**src/rtl/snax_reqrsp_to_hwpe.sv**
```systemverilog
// Bridge from a SNAX/Snitch TCDM reqrsp port to an HWPE TCDM master port.
// A 64-bit double-word request is narrowed onto the 32-bit HWPE lane that addr[2] selects.
// A small FIFO records the lane of each in-flight transaction, so that every response is
// steered back into the correct half of the 64-bit response word.

package snax_reqrsp_to_hwpe_pkg;
  // Default 64-bit TCDM request/response types; integrators override the type parameters.
  typedef struct packed {
    logic [31:0] addr;
    logic        write;
    logic [63:0] data;
    logic [7:0]  strb;
  } tcdm_q_t;

  typedef struct packed {
    tcdm_q_t q;
    logic    q_valid;
  } tcdm_req_t;

  typedef struct packed {
    logic [63:0] data;
  } tcdm_p_t;

  typedef struct packed {
    logic    q_ready;
    tcdm_p_t p;
    logic    p_valid;
  } tcdm_rsp_t;
endpackage

module snax_reqrsp_to_hwpe #(
  parameter int unsigned DataWidth        = 64,
  parameter bit          AlignInputDouble = 1'b1,
  parameter int unsigned MaxOutstanding   = 2,
  parameter type         tcdm_req_t       = snax_reqrsp_to_hwpe_pkg::tcdm_req_t,
  parameter type         tcdm_rsp_t       = snax_reqrsp_to_hwpe_pkg::tcdm_rsp_t
) (
  input  logic                        clk_i,
  input  logic                        rst_ni,
  input  tcdm_req_t                   tcdm_req_i,
  output tcdm_rsp_t                   tcdm_rsp_o,
  hwpe_stream_intf_tcdm.master        hwpe_tcdm_master,
  output logic                        err_o
);

  localparam int unsigned PtrWidth = (MaxOutstanding > 1) ? $clog2(MaxOutstanding) : 1;
  localparam int unsigned CntWidth = $clog2(MaxOutstanding + 1);
  localparam logic [PtrWidth-1:0] LastPtr = PtrWidth'(MaxOutstanding - 1);
  localparam logic [CntWidth-1:0] FullCnt = CntWidth'(MaxOutstanding);

  // In-flight tracking state.
  logic [CntWidth-1:0]       count_q, count_d;
  logic [PtrWidth-1:0]       wr_ptr_q, wr_ptr_d;
  logic [PtrWidth-1:0]       rd_ptr_q, rd_ptr_d;
  logic [MaxOutstanding-1:0] lane_mem_q, lane_mem_d;
  logic                      err_q, err_d;

  logic full;
  logic req_lane;
  logic head_lane;
  logic push;
  logic pop;
  logic rsp_spurious;

  // Full is a function of registered state only. As a result, gnt never loops back into req.
  // A response that pops in the same cycle does not free a slot until the next cycle.
  assign full      = (count_q == FullCnt);
  assign req_lane  = AlignInputDouble ? tcdm_req_i.q.addr[2] : 1'b0;
  assign head_lane = lane_mem_q[rd_ptr_q];

  assign push         = hwpe_tcdm_master.req & hwpe_tcdm_master.gnt;
  assign pop          = hwpe_tcdm_master.r_valid & (count_q != '0);
  assign rsp_spurious = hwpe_tcdm_master.r_valid & (count_q == '0);

  // Request path: narrow the double word onto the selected 32-bit lane.
  // NOTE: every output of a combinational block gets a default first, so no path can infer a latch.
  always_comb begin
    hwpe_tcdm_master.req  = tcdm_req_i.q_valid & ~full;
    hwpe_tcdm_master.add  = tcdm_req_i.q.addr;
    hwpe_tcdm_master.wen  = ~tcdm_req_i.q.write;
    hwpe_tcdm_master.be   = tcdm_req_i.q.strb[3:0];
    hwpe_tcdm_master.data = tcdm_req_i.q.data[31:0];
    if (req_lane) begin
      hwpe_tcdm_master.be   = tcdm_req_i.q.strb[DataWidth/8-1 -: 4];
      hwpe_tcdm_master.data = tcdm_req_i.q.data[DataWidth-1 -: 32];
    end
  end

  // Response path: place r_data in the lane recorded at the FIFO head and zero the other half.
  always_comb begin
    tcdm_rsp_o         = '0;
    tcdm_rsp_o.q_ready = hwpe_tcdm_master.gnt & ~full;
    tcdm_rsp_o.p_valid = pop;
    if (head_lane) begin
      tcdm_rsp_o.p.data[DataWidth-1 -: 32] = hwpe_tcdm_master.r_data;
    end else begin
      tcdm_rsp_o.p.data[31:0] = hwpe_tcdm_master.r_data;
    end
  end

  // Next-state of the lane FIFO, its occupancy and the sticky error flag.
  // NOTE: combinational blocks use blocking '=', clocked blocks use non-blocking '<=' only.
  always_comb begin
    count_d    = count_q;
    wr_ptr_d   = wr_ptr_q;
    rd_ptr_d   = rd_ptr_q;
    lane_mem_d = lane_mem_q;
    err_d      = err_q | rsp_spurious;

    if (push) begin
      lane_mem_d[wr_ptr_q] = req_lane;
      wr_ptr_d             = (wr_ptr_q == LastPtr) ? '0 : wr_ptr_q + 1'b1;
    end

    if (pop) begin
      rd_ptr_d = (rd_ptr_q == LastPtr) ? '0 : rd_ptr_q + 1'b1;
    end

    // A push and a pop in the same cycle cancel out in the count.
    case ({push, pop})
      2'b10:   count_d = count_q + 1'b1;
      2'b01:   count_d = count_q - 1'b1;
      default: count_d = count_q;
    endcase
  end

  // Control state register; an asynchronous reset discards every outstanding entry.
  always_ff @(posedge clk_i or negedge rst_ni) begin
    if (!rst_ni) begin
      count_q  <= '0;
      wr_ptr_q <= '0;
      rd_ptr_q <= '0;
      err_q    <= 1'b0;
    end else begin
      count_q  <= count_d;
      wr_ptr_q <= wr_ptr_d;
      rd_ptr_q <= rd_ptr_d;
      err_q    <= err_d;
    end
  end

  // Lane storage.
  // NOTE: storage arrays are not reset. An entry is read only after a push has written it,
  // and count gates the read.
  always_ff @(posedge clk_i) begin
    lane_mem_q <= lane_mem_d;
  end

  assign err_o = err_q;

endmodule

```
**src/rtl/snax_reqrsp_to_hwpe_if.sv**
```systemverilog
// HWPE TCDM port: a 32-bit req/gnt/r_valid memory channel.
// The master issues requests and receives read data. The slave grants them and returns
// exactly one r_valid for each grant, in grant order.
interface hwpe_stream_intf_tcdm;
  logic        req;
  logic        gnt;
  logic [31:0] add;
  logic        wen;     // 1 = read, 0 = write
  logic [3:0]  be;
  logic [31:0] data;
  logic [31:0] r_data;
  logic        r_valid;

  modport master (
    output req, add, wen, be, data,
    input  gnt, r_data, r_valid
  );

  modport slave (
    input  req, add, wen, be, data,
    output gnt, r_data, r_valid
  );
endinterface

```
**src/flat_wrapper.sv**
```systemverilog
// flat-port wrapper written by rule: the top's interface ports become plain ports
module snax_reqrsp_to_hwpe_flat 
#(
  parameter int unsigned DataWidth        = 64,
  parameter bit          AlignInputDouble = 1'b1,
  parameter int unsigned MaxOutstanding   = 2,
  parameter type         tcdm_req_t       = snax_reqrsp_to_hwpe_pkg::tcdm_req_t,
  parameter type         tcdm_rsp_t       = snax_reqrsp_to_hwpe_pkg::tcdm_rsp_t
)
  (clk_i, rst_ni, tcdm_req_i, tcdm_rsp_o, err_o, hwpe_tcdm_master_req, hwpe_tcdm_master_add, hwpe_tcdm_master_wen, hwpe_tcdm_master_be, hwpe_tcdm_master_data, hwpe_tcdm_master_gnt, hwpe_tcdm_master_r_data, hwpe_tcdm_master_r_valid);
  hwpe_stream_intf_tcdm hwpe_tcdm_master_i ();
  input  logic clk_i;
  input  logic rst_ni;
  input  tcdm_req_t tcdm_req_i;
  output tcdm_rsp_t tcdm_rsp_o;
  output logic err_o;
  output wire logic [$bits(hwpe_tcdm_master_i.req)-1:0] hwpe_tcdm_master_req;
  output wire logic [$bits(hwpe_tcdm_master_i.add)-1:0] hwpe_tcdm_master_add;
  output wire logic [$bits(hwpe_tcdm_master_i.wen)-1:0] hwpe_tcdm_master_wen;
  output wire logic [$bits(hwpe_tcdm_master_i.be)-1:0] hwpe_tcdm_master_be;
  output wire logic [$bits(hwpe_tcdm_master_i.data)-1:0] hwpe_tcdm_master_data;
  input wire logic [$bits(hwpe_tcdm_master_i.gnt)-1:0] hwpe_tcdm_master_gnt;
  input wire logic [$bits(hwpe_tcdm_master_i.r_data)-1:0] hwpe_tcdm_master_r_data;
  input wire logic [$bits(hwpe_tcdm_master_i.r_valid)-1:0] hwpe_tcdm_master_r_valid;
  assign hwpe_tcdm_master_req = hwpe_tcdm_master_i.req;
  assign hwpe_tcdm_master_add = hwpe_tcdm_master_i.add;
  assign hwpe_tcdm_master_wen = hwpe_tcdm_master_i.wen;
  assign hwpe_tcdm_master_be = hwpe_tcdm_master_i.be;
  assign hwpe_tcdm_master_data = hwpe_tcdm_master_i.data;
  assign hwpe_tcdm_master_i.gnt = hwpe_tcdm_master_gnt;
  assign hwpe_tcdm_master_i.r_data = hwpe_tcdm_master_r_data;
  assign hwpe_tcdm_master_i.r_valid = hwpe_tcdm_master_r_valid;
  snax_reqrsp_to_hwpe #(.DataWidth(DataWidth), .AlignInputDouble(AlignInputDouble), .MaxOutstanding(MaxOutstanding), .tcdm_req_t(tcdm_req_t), .tcdm_rsp_t(tcdm_rsp_t)) u_core (.clk_i(clk_i), .rst_ni(rst_ni), .tcdm_req_i(tcdm_req_i), .tcdm_rsp_o(tcdm_rsp_o), .hwpe_tcdm_master(hwpe_tcdm_master_i), .err_o(err_o));
endmodule
```
**config.mk**
```make
export PLATFORM = asap7
export DESIGN_NAME = snax_reqrsp_to_hwpe_flat
export DESIGN_NICKNAME = d
export VERILOG_FILES = /design/src/rtl/snax_reqrsp_to_hwpe.sv /design/src/rtl/snax_reqrsp_to_hwpe_if.sv /design/src/flat_wrapper.sv
export SDC_FILE = /design/constraint.sdc
export NUM_CORES = 1
export LEC_CHECK = 0
export BUFFER_PORTS_ARGS = -buffer_cell BUFx2_ASAP7_75t_R
export CORE_MARGIN = 2.5
export CORE_UTILIZATION = 31
export CORNER = BC
export DETAILED_ROUTE_END_ITERATION = 6
export PLACE_DENSITY = 0.83
export SYNTH_ARGS = -nofsm -noshare
export SYNTH_HDL_FRONTEND = slang
export SYNTH_SLANG_ARGS = --single-unit
```
**constraint.sdc**
```tcl
# times in ps, capacitances in fF
create_clock -name clk_i -period 210 [get_ports clk_i]
set_input_delay 42 -clock clk_i [delete_from_list [all_inputs] [get_ports clk_i]]
set_output_delay 42 -clock clk_i [all_outputs]
set_load 1 [all_outputs]
```
### Yosys cells after proc, flatten, opt, wreduce, memory -nomap -nowiden

Cells that the tools add are included.

* register bits: 7
* logic and storage cells: 39
* output and inout port bits: 137
* input port bits: 142

* mux-type cells: 12
* bitwise operators: 8
* magnitude comparators: 3
* equal/unequal tests: 3
* reduce and logical (&&, ||, !) cells: 4
* add/sub/neg operators: 4

Operators with widths (count)
* 32-bit two-way mux: 3
* 1-bit bitwise AND: 5
* 1-bit two-way mux: 5
* 2-bit == test (second input constant): 2
* 1-bit by 2-bit < comparator with 1-bit output (second input constant): 2
* 4-bit two-way mux: 1
* 2-bit case mux with 2 select lines: 1
* 2-bit nonzero test: 2
* 1-bit adder (second input constant): 2
* 2-bit by 1-bit adder with 2-bit output (second input constant): 1
* 2-bit bitwise mux: 1
* 2-bit by 1-bit == test with 1-bit output (second input constant): 1
* 2-bit zero test: 1
* 1-bit inverter: 2
* 2-bit by 1-bit subtractor with 2-bit output (second input constant): 1
* 1-bit demux with 1-bit select: 1
* 1-bit >= comparator (second input constant): 1
* 1-bit logical AND: 1
* 1-bit OR: 1

### Longest topological paths before layout

Gate-level depths: netlist of run 1.

* depth in word-level cells: 6
* depth in mapped cells: 4
* mapped depth without buffers: 4

### Least setup slack after synthesis of run 1

Ideal clock, no wire load.

* kind: register to output
* start: reg u_core.rd_ptr_q
* end: out tcdm_rsp_o[10] in the netlist's numbering
* path buffers: 1
* setup slack: 41.4 ps
* data arrival time: 126.6 ps
* cell stages (with the launch flop): 5
* data required time: 168.0 ps
* cell sequence: DFFASRHQNx1 > AND2x4 > AO21x2 > BUFx6f > AND2x4

RTL lines
* start, declared: RTL line snax_reqrsp_to_hwpe.sv:54 `logic [PtrWidth-1:0] rd_ptr_q, rd_ptr_d;`
* start signal, assigned: RTL line snax_reqrsp_to_hwpe.sv:137 `rd_ptr_q <= rd_ptr_d;`
* end, declared: RTL line flat_wrapper.sv:15 `output tcdm_rsp_t tcdm_rsp_o;`

==> impl_metrics.tcl, run 1 <==
set metrics [dict create \
    final.min_clock_period_ps 211 \
    finalHoldViolations 0 \
    cts.path.max_buffers 2 \
    insertion_delay_ps 28 \
    synth_area_per_cell_um2 0.0978 \
    dp_cells 462 \
    timing.max_slew.rel_slack_pct 71.5 \
    overflow 0 \
    crit_path_start "u_core.rd_ptr_q" \
    cts_buffers 3 \
    power.share.sequential_pct 10.2 \
    floorplan.die.height_um 13.4 \
    pin_count_of_the_biggest_net_entering_global_routing 38 \
    clk_pin_slew_worst_paths_ps 12 \
    crit_path_end_kind "output pin" \
    timing.rr.start "u_core.count_q[1]" \
    syn_to_final_growth_pct 72.3 \
    internal_power_mw 0.610 \
    rsz0062_at_grt "yes" \
    routabilityCongestion 0.568 \
    most-common-layout-cells "BUFx2 (210), AND2x2 (91), AO21x1 (39), AND2x4 (12), BUFx6f (12)" \
    combinational_family_with_the_most_area_after_synthesis "simple AND/OR/NAND/NOR gates" \
    pwr-share-comb_pct 85.2 \
    design.core.area_um2 67.4 \
    share_of_the_synthesized_netlist_area_taken_by_xor_and_xnor_gates_pct 1.53 \
    tightestPinTransition_ps 91.1 \
    drt_pre_antenna_iters 4 \
    wl_final_um 1150 \
    htree_levels 1 \
    outcome "complete, but fails checks" \
    post_synth_and_or_nand_nor_area_fraction_pct 48.1 \
    fin_worst_skew_ps 1.51 \
    timing.rr.end "u_core.count_q[1]" \
    detailed_place_hpwl_um 1050 \
    final_nets 551 \
    power.density_mw_per_mm2 25700 \
    startpoint_type "register" \
    rr_worst_depth 4 \
    final-setup-viol-count 6 \
    worstHoldPathType "input port to asynchronous set/reset pin" \
    post_route_cells_drive_above_1_share_pct 82.8 \
    synthesized_instance_count 224 \
    fp-row-count 30 \
    drt_first_iter_violations 45 \
    power.share.clock_pct 4.6 \
    netlist-cell-type-count 23 \
    antenna_cells 0 \
    synth.cell_area_um2 21.9 \
    clk_root_buffer_cell "BUFx2" \
    post-route-period-util_pct 100 \
    ctsHoldBuffers 0 \
    postRouteAntennaNets 0 \
    ioPinCount 279 \
    timing.setup.critical_path_class "register to output pin" \
    regToRegSetupSlack_ps 76 \
    synth-seq-area-share_pct 11.3 \
    routedWlPerCell_um 2.45 \
    cts_tree "done" \
    required_time_reported_for_the_critical_path_endpoint_ps 168 \
    synth-warning-count 1 \
    synthesized_area_fraction_occupied_by_ao_oa_aoi_and_oai_cells_pct 20.1 \
    vias_in_the_first_global_route 2623 \
    synthAdderAreaFrac_pct 0 \
    die-width_um 13.4 \
    post-route-drc-count 0 \
    layout_setup_ws_ps -0.583 \
    critPathArrivalTime_ps 169 \
    global_route_wire_length_before_repair_um 1600 \
    final_util_pct 56.0 \
    power.share.switching_pct 37.2 \
    number_of_storage_elements_in_the_synthesis_netlist 7 \
    cts_num_sinks 7 \
    total_via_count_in_the_routed_design 2590 \
    fmax_ghz 4.75 \
    maxSlewViolCount 0 \
    total_leakage_power_nw 26.7 \
    power.net_switching_mw 0.361 \
    layout.cells.most_common "BUFx2" \
    cap_viol_max_count 0 \
    failed_checks "setup timing" \
    port_buffers 216 \
    start_util_pct 32.5 \
    crit_path_max_fanout 16 \
    vdd_ir_drop_max_mv 5.93 \
    grtUsageTotal_pct 7.16 \
    routed_via_density 5.53 \
    layout_cells_excl_fill 468 \
    die-area_um2 180 \
]
[state kept, by name, summed over array words and instances (netlist names)]
name               flops
u_core.lane_mem_q      2
u_core.count_q         2
u_core.wr_ptr_q        1
u_core.err_o           1
u_core.rd_ptr_q        1
[worst max-delay path, cell delays in order, from the launching register on]
cell and delay (ps):
DFFASRHQNx1 48, AND2x4 20, AO21x2 23, BUFx12f 17
AND2x4 16, BUFx2 13
[power groups by stage]
| stage | clock network, mW | registers [mW] | logic [mW] |
|---|---|---|---|
| finish | 0.0444 | 0.0993 | 0.828 |
| floorplan | 0 | 0.0966 | 0.495 |
| CTS | 0.0445 | 0.0995 | 0.781 |
| detailed placement | 0 | 0.102 | 0.758 |
| global placement | 0 | 0.101 | 0.749 |
| global route | 0.0464 | 0.101 | 0.870 |
[cell type report]
class                           instances  area, um2
Tie cell                                5      0.219
Timing Repair Buffer                  223       17.4
Tap cell                               60       1.75
Clock buffer                            4      0.292
Multi-Input combinational cell        163       15.3
Sequential cell                         7       2.48
Fill cell                             354       29.6
Inverter                                6      0.292
[synthesized netlist by cell type]
master | instances | area (um2)
AO21x2 | 1 | 0.102
BUFx4f | 1 | 0.117
XNOR2x1 | 1 | 0.175
BUFx6f | 3 | 0.437
AND2x4 | 11 | 1.60
AND3x1 | 3 | 0.262
INVx2 | 2 | 0.117
OA21x2 | 3 | 0.306
BUFx3 | 9 | 0.787
NAND2x1 | 2 | 0.175
OR3x1 | 3 | 0.262
OAI21x1 | 2 | 0.233
AOI21x1 | 3 | 0.350
TIEHIx1 | 1 | 0.0437
NOR2x1 | 1 | 0.0875
AND2x2 | 92 | 8.05
DFFHQNx1 | 2 | 0.583
XNOR2x2 | 1 | 0.160
AO21x1 | 39 | 3.41
BUFx2 | 34 | 2.48
INVx1 | 4 | 0.175
OR2x2 | 1 | 0.0875
DFFASRHQNx1 | 5 | 1.90
[worst max path at each step]
stage	to	depth (start not counted)
floorplan	tcdm_rsp_o[10]	4
finish	tcdm_rsp_o[11]	5
global placement	tcdm_rsp_o[1]	5
CTS	tcdm_rsp_o[32]	5
detailed placement	tcdm_rsp_o[1]	5
global route	tcdm_rsp_o[11]	5
[timing repair]
item	CTS	global route
endpoints found under the setup margin	54	34
gates cloned	0	1
resized for setup	3	22
setup buffers	1	0
pin swaps	1	1
[cells by family after synthesis]
kind of cell / after synthesis
AOI/OAI and AO/OA: 48
xor gates and xnor gates: 2
buffers and inverters: 53
DFF: 7
other: 1
and+or+nand+nor: 113
[per-stage QoR]
stage | power, mW | setup TNS (ps) | cell area (um2) | hold WS [ps] | worst slack [ps]
5_1_grt | 1.02 | -166 | 37.7 | 7.68 | -6.73
4_1_cts | 0.925 | 0 | 36.9 | 8.27 | 0.0966
2_1_floorplan | 0.591 | 0 | 22.1 | 25.1 | 41.4
6_report | 0.971 | -1.50 | 37.7 | 8.06 | -0.583
3_3_place_gp | 0.850 | 0 | 36.3 | 37.1 | 22.3
3_5_place_dp | 0.861 | 0 | 36.3 | 37.3 | 19.4
[metal layers]
| metal | share of wire, % | wire, um | GRT usage (%) |
|---|---|---|---|
| M5 | 13 | 149 | 5.06 |
| M6 | 0.70 | 8 | 0.582 |
| M4 | 29 | 332 | 10.6 |
| M3 | 29 | 329 | 9.43 |
| M7 | 0 | 0 | 0 |
| M2 | 29 | 329 | 11.3 |
Note: power is estimated with default switching activity, not from simulation.
==> inputs of run 2 (changes only) <==
BUFFER_PORTS_ARGS = default   (was -buffer_cell BUFx2_ASAP7_75t_R)
CORE_UTILIZATION = 60   (was 31)
DONT_BUFFER_PORTS = 1   (was default)
PLACE_DENSITY = 0.78   (was 0.83)
==> impl_metrics.tcl, run 2 (synthesis results as in run 1) <==
set metrics [dict create \
    m2_length_um 230 \
    rr_worst_depth 4 \
    crit_path_max_fanout 32 \
    final_util_pct 60.1 \
    port_buffers 0 \
    cap_viol_max_count 0 \
    antenna_cells 0 \
    vias_in_the_first_global_route 1877 \
    htree_levels 1 \
    overflow 0 \
    floorplan.die.height_um 11.0 \
    ioPinCount 279 \
    power.share.switching_pct 43.9 \
    worstHoldPathType "input port to asynchronous set/reset pin" \
    power.net_switching_mw 0.288 \
    wl_final_um 1100 \
    start_util_pct 64.4 \
    layout.area.seq_um2 2.48 \
    global_route_wire_length_before_repair_um 1440 \
    internal_power_mw 0.368 \
    post-route-drc-count 0 \
    final.min_clock_period_ps 202 \
    vdd_ir_drop_max_mv 5.78 \
    maxSlewViolCount 0 \
    final-setup-viol-count 0 \
    fin_worst_skew_ps 1.72 \
    power.share.sequential_pct 15.3 \
    postRouteAntennaNets 0 \
    clk_root_buffer_cell "BUFx2" \
    area_of_the_multi_input_gates_um2 15.4 \
    outcome "finished, final reports clean" \
    routed_via_density 7.87 \
    timing.rr.start "u_core.count_q[1]" \
    crit_slowest_cell "DFFASRHQNx1" \
    nFillCells 201 \
    cts_tree "done" \
    pin_count_of_the_biggest_net_entering_global_routing 40 \
    required_time_reported_for_the_critical_path_endpoint_ps 168 \
    drt_first_iter_violations 111 \
    die-width_um 11.0 \
    cts_buffers 3 \
    fin_tns_setup_ps 0 \
    syn_to_final_growth_pct -6.66 \
    power.share.clock_pct 6.8 \
    crit_path_end_kind "output pin" \
    finalHoldViolations 0 \
    critPathArrivalTime_ps 160 \
    dpl-instance-area_um2 19.6 \
    most-common-layout-cells "AND2x2 (92), AO21x1 (39), AND2x4 (11)" \
    layout_top_registers "u_core.count_q (2), u_core.lane_mem_q (2)" \
    timing.max_slew.rel_slack_pct 71.8 \
    grtUsageTotal_pct 9.96 \
    critPathMaxStageDelay_ps 49 \
    pwr-share-comb_pct 77.9 \
    design.core.area_um2 34.0 \
    drt_pre_antenna_iters 3 \
    clk_pin_slew_worst_paths_ps 12 \
    routedWlPerCell_um 4.71 \
    tightestPinTransition_ps 90.1 \
    die-area_um2 122 \
    post_route_cells_drive_above_1_share_pct 63.4 \
    routabilityCongestion 0.574 \
    cts.path.max_buffers 2 \
    power.density_mw_per_mm2 32100 \
    timing.rr.end "u_core.count_q[0]" \
    timing.setup.critical_path_class "register to output pin" \
    final_nets 334 \
    crit_path_cells "AND2x4 > AOI21x1 > BUFx4f > AND2x2" \
    rsz0062_at_grt "no" \
    total_via_count_in_the_routed_design 1833 \
    wl_m4_um 269 \
    startpoint_type "register" \
    insertion_delay_ps 27 \
    final_cell_area_um2 20.4 \
    layout.cells.most_common "AND2x2" \
    total_leakage_power_nw 15.6 \
    m3WireLength_um 340 \
    regToRegSetupSlack_ps 75 \
    detailed_place_hpwl_um 1010 \
    fp-row-count 21 \
    post-route-period-util_pct 96.0 \
    cts_num_sinks 7 \
    fmax_ghz 4.96 \
]
==> run 2: power groups by stage <==
stage	combinational [mW]	clock, mW	sequential (mW)
floorplan	0.495	0	0.0966
global placement	0.470	0	0.101
detailed placement	0.480	0	0.103
CTS	0.488	0.0442	0.103
global route	0.539	0.0464	0.103
finish	0.512	0.0445	0.101
==> run 2: critical path: cells and delay by family, from the launching register on <==
family          cells  cell delay (ps)
compound gates      1                9
flops               1               49
simple gates        2               44
buf+inv             1               27
==> run 2: layout make-up <==
cell class,count,area share [%]
multi-input combinational,164,75.2
tie,5,1.07
clock buffer,4,1.43
tap,42,5.99
sequential,7,12.1
timing repair buffer,5,2.78
inverter,6,1.43
==> run 2: per-stage QoR <==
step	std cells	power, mW	hold WS [ps]	setup slack (ps)
after floorplan	228	0.591	25.1	41.4
after global placement	224	0.571	25.3	20.6
after detailed placement	224	0.583	25.3	15.9
after CTS	230	0.635	8.00	0.838
after global routing	233	0.688	6.64	1.72
final	233	0.657	7.43	8.46
==> run 2: worst max-delay path by stage <==
stage	startpoint	endpoint	slack [ps]	depth (start not counted)
2_1_floorplan	u_core.rd_ptr_q	tcdm_rsp_o[10]	41	4
3_3_place_gp	u_core.rd_ptr_q	tcdm_rsp_o[32]	21	3
3_5_place_dp	u_core.rd_ptr_q	tcdm_rsp_o[30]	16	3
4_1_cts	u_core.rd_ptr_q	tcdm_rsp_o[18]	0.8	3
5_1_grt	u_core.rd_ptr_q	tcdm_rsp_o[35]	2	4
6_report	u_core.rd_ptr_q	tcdm_rsp_o[42]	8	4
==> run 2: what timing repair did <==
item / CTS / global route
setup buffers: 0 / 3
gates resized for setup: 2 / 0
endpoints found under the setup margin: 32 / 48
hold buffers: 1 / 0
cloned: 1 / 0
endpoints found under the hold margin: 5 / 0
==> run 2: layer usage <==
layer | part of all wire [%] | global-route usage, % | vias to the layer above
M7 | 0 | 0 | -
M3 | 31 | 14.9 | 276
M4 | 24 | 13.2 | 188
M2 | 21 | 11.3 | 754
M5 | 23 | 11.9 | 14
M6 | 0.46 | 0.392 | 0
M1 | - | - | 601
==> inputs of run 3 (changes only) <==
CTS_BUF_LIST = BUFx4_ASAP7_75t_R   (was default)
==> impl_metrics.tcl, run 3 (synthesis results as in run 1) <==
set metrics [dict create \
    die-area_um2 122 \
    fin_worst_skew_ps 0.996 \
    antenna_cells 0 \
    fp-row-count 21 \
    detailed_place_hpwl_um 1010 \
    postRouteAntennaNets 0 \
    clk_root_buffer_cell "BUFx4" \
    vdd_ir_drop_max_mv 5.97 \
    htree_levels 1 \
    port_buffers 0 \
    fmax_ghz 4.93 \
    final-setup-viol-count 0 \
    drt_pre_antenna_iters 2 \
    overflow 0 \
    post-route-drc-count 0 \
    critPathArrivalTime_ps 161 \
    total_leakage_power_nw 15.9 \
    total_via_count_in_the_routed_design 1849 \
    pin_count_of_the_biggest_net_entering_global_routing 40 \
    drt_first_iter_violations 116 \
    outcome "finished, final reports clean" \
    post-route-period-util_pct 96.7 \
    worstHoldPathType "input port to asynchronous set/reset pin" \
    routed_via_density 7.90 \
    grtUsageTotal_pct 10.0 \
    design.core.area_um2 34.0 \
    clk_pin_slew_worst_paths_ps 10 \
    final.min_clock_period_ps 203 \
    dp_cells 224 \
    syn_to_final_growth_pct -5.59 \
    power.density_mw_per_mm2 33200 \
    most-common-layout-cells "AND2x2 (92), AO21x1 (39), AND2x4 (11), DFFASRHQNx1 (5), TIEHIx1 (5)" \
    layout_cells_excl_fill 234 \
    routedWlPerCell_um 4.70 \
    layout.cells.most_common "AND2x2" \
    maxSlewViolCount 0 \
    wl_final_um 1100 \
    cts.path.max_buffers 2 \
    tightestPinTransition_ps 90.5 \
    routabilityCongestion 0.574 \
    post_route_cells_drive_above_1_share_pct 63.5 \
    layout_top_registers "u_core.count_q (2), u_core.lane_mem_q (2)" \
    cap_viol_max_count 0 \
    cts_buffers 3 \
    insertion_delay_ps 34 \
    die-width_um 11.0 \
    timing.max_slew.rel_slack_pct 71.7 \
    vias_in_the_first_global_route 1902 \
    final_nets 335 \
    required_time_reported_for_the_critical_path_endpoint_ps 168 \
    total_power_mw 0.687 \
    crit_path_max_fanout 32 \
    floorplan.die.height_um 11.0 \
    rsz0062_at_grt "no" \
    global_route_wire_length_before_repair_um 1440 \
    fin_tns_setup_ps 0 \
    crit_path_end_kind "output pin" \
    start_util_pct 64.4 \
    cts_tree "done" \
    cts_num_sinks 7 \
    startpoint_type "register" \
    rr_worst_depth 4 \
    timing.setup.critical_path_class "register to output pin" \
    finalHoldViolations 0 \
    ioPinCount 279 \
]
[run 3: cell types whose count changed in the layout (fill, tap and decap cells not counted)]
cell    before  now
BUFx2        5    1
BUFx4f       1    0
BUFx6f       2    3
BUFx4        0    4
BUFx3        1    2
[run 3: worst max-delay path: stages, from the launching register on]
cell and delay (ps):
DFFASRHQNx1 48, AND2x4 21, AOI21x1 10, BUFx6f 21, AND2x2 21
[run 3: what timing repair did]
action | in CTS | in global routing
gates cloned | 1 | 0
resized for setup | 2 | 2
setup buffers | 4 | 0
hold buffers | 1 | 0
endpoints found under the setup margin | 64 | 32
hold endpoints to repair | 5 | 0
[run 3: per-layer routing]
metal | up-vias | routed length (um) | track usage, %
M7 | - | 0 | 0
M4 | 191 | 269 | 13.3
M5 | 12 | 250 | 12.1
M1 | 603 | - | -
M2 | 767 | 221 | 11.2
M6 | 0 | 4 | 0.392
M3 | 276 | 352 | 15.2
[run 3: worst paths after layout]
path,from,to,slack [ps]
setup / recovery,u_core.rd_ptr_q,tcdm_rsp_o[45],7
hold / removal,rst_ni,u_core.count_q[1],2
setup reg to reg,u_core.count_q[1],u_core.count_q[0],76
hold reg to reg,u_core.lane_mem_q[0],u_core.lane_mem_q[0],38
max in group asynchronous,rst_ni,u_core.err_o,197
min in group clk_i,hwpe_tcdm_master_r_valid,u_core.count_q[1],16
[run 3: cell type report]
| class | count | area (um2) |
|---|---|---|
| multi-input combinational | 164 | 15.4 |
| fill | 196 | 13.3 |
| sequential | 7 | 2.48 |
| tap | 42 | 1.22 |
| timing repair buffer | 6 | 0.685 |
| clock buffer | 4 | 0.408 |
| inverter | 6 | 0.292 |
| tie | 5 | 0.219 |
[run 3: report_power, final]
part / switching (mW) / leakage (nW) / total, mW / internal, mW
combinational: 0.244 / 14.7 / 0.522 / 0.278
clock: 0.0192 / 0.304 / 0.0642 / 0.0450
sequential: 0.0260 / 0.876 / 0.101 / 0.0748
total: 0.289 / 15.9 / 0.687 / 0.398
[run 3: per-stage QoR]
step / hold slack [ps] / instance area (um2) / setup slack (ps) / util [%]
after floorplan: 25.1 / 22.1 / 41.4 / -
after global placement: 25.3 / 19.6 / 20.6 / 57.6
after detailed placement: 25.3 / 19.6 / 15.9 / 57.6
after CTS: 1.68 / 20.6 / 2.05 / 60.7
after global routing: 0.700 / 20.7 / 2.61 / 60.8
final: 1.56 / 20.7 / 6.96 / 60.8
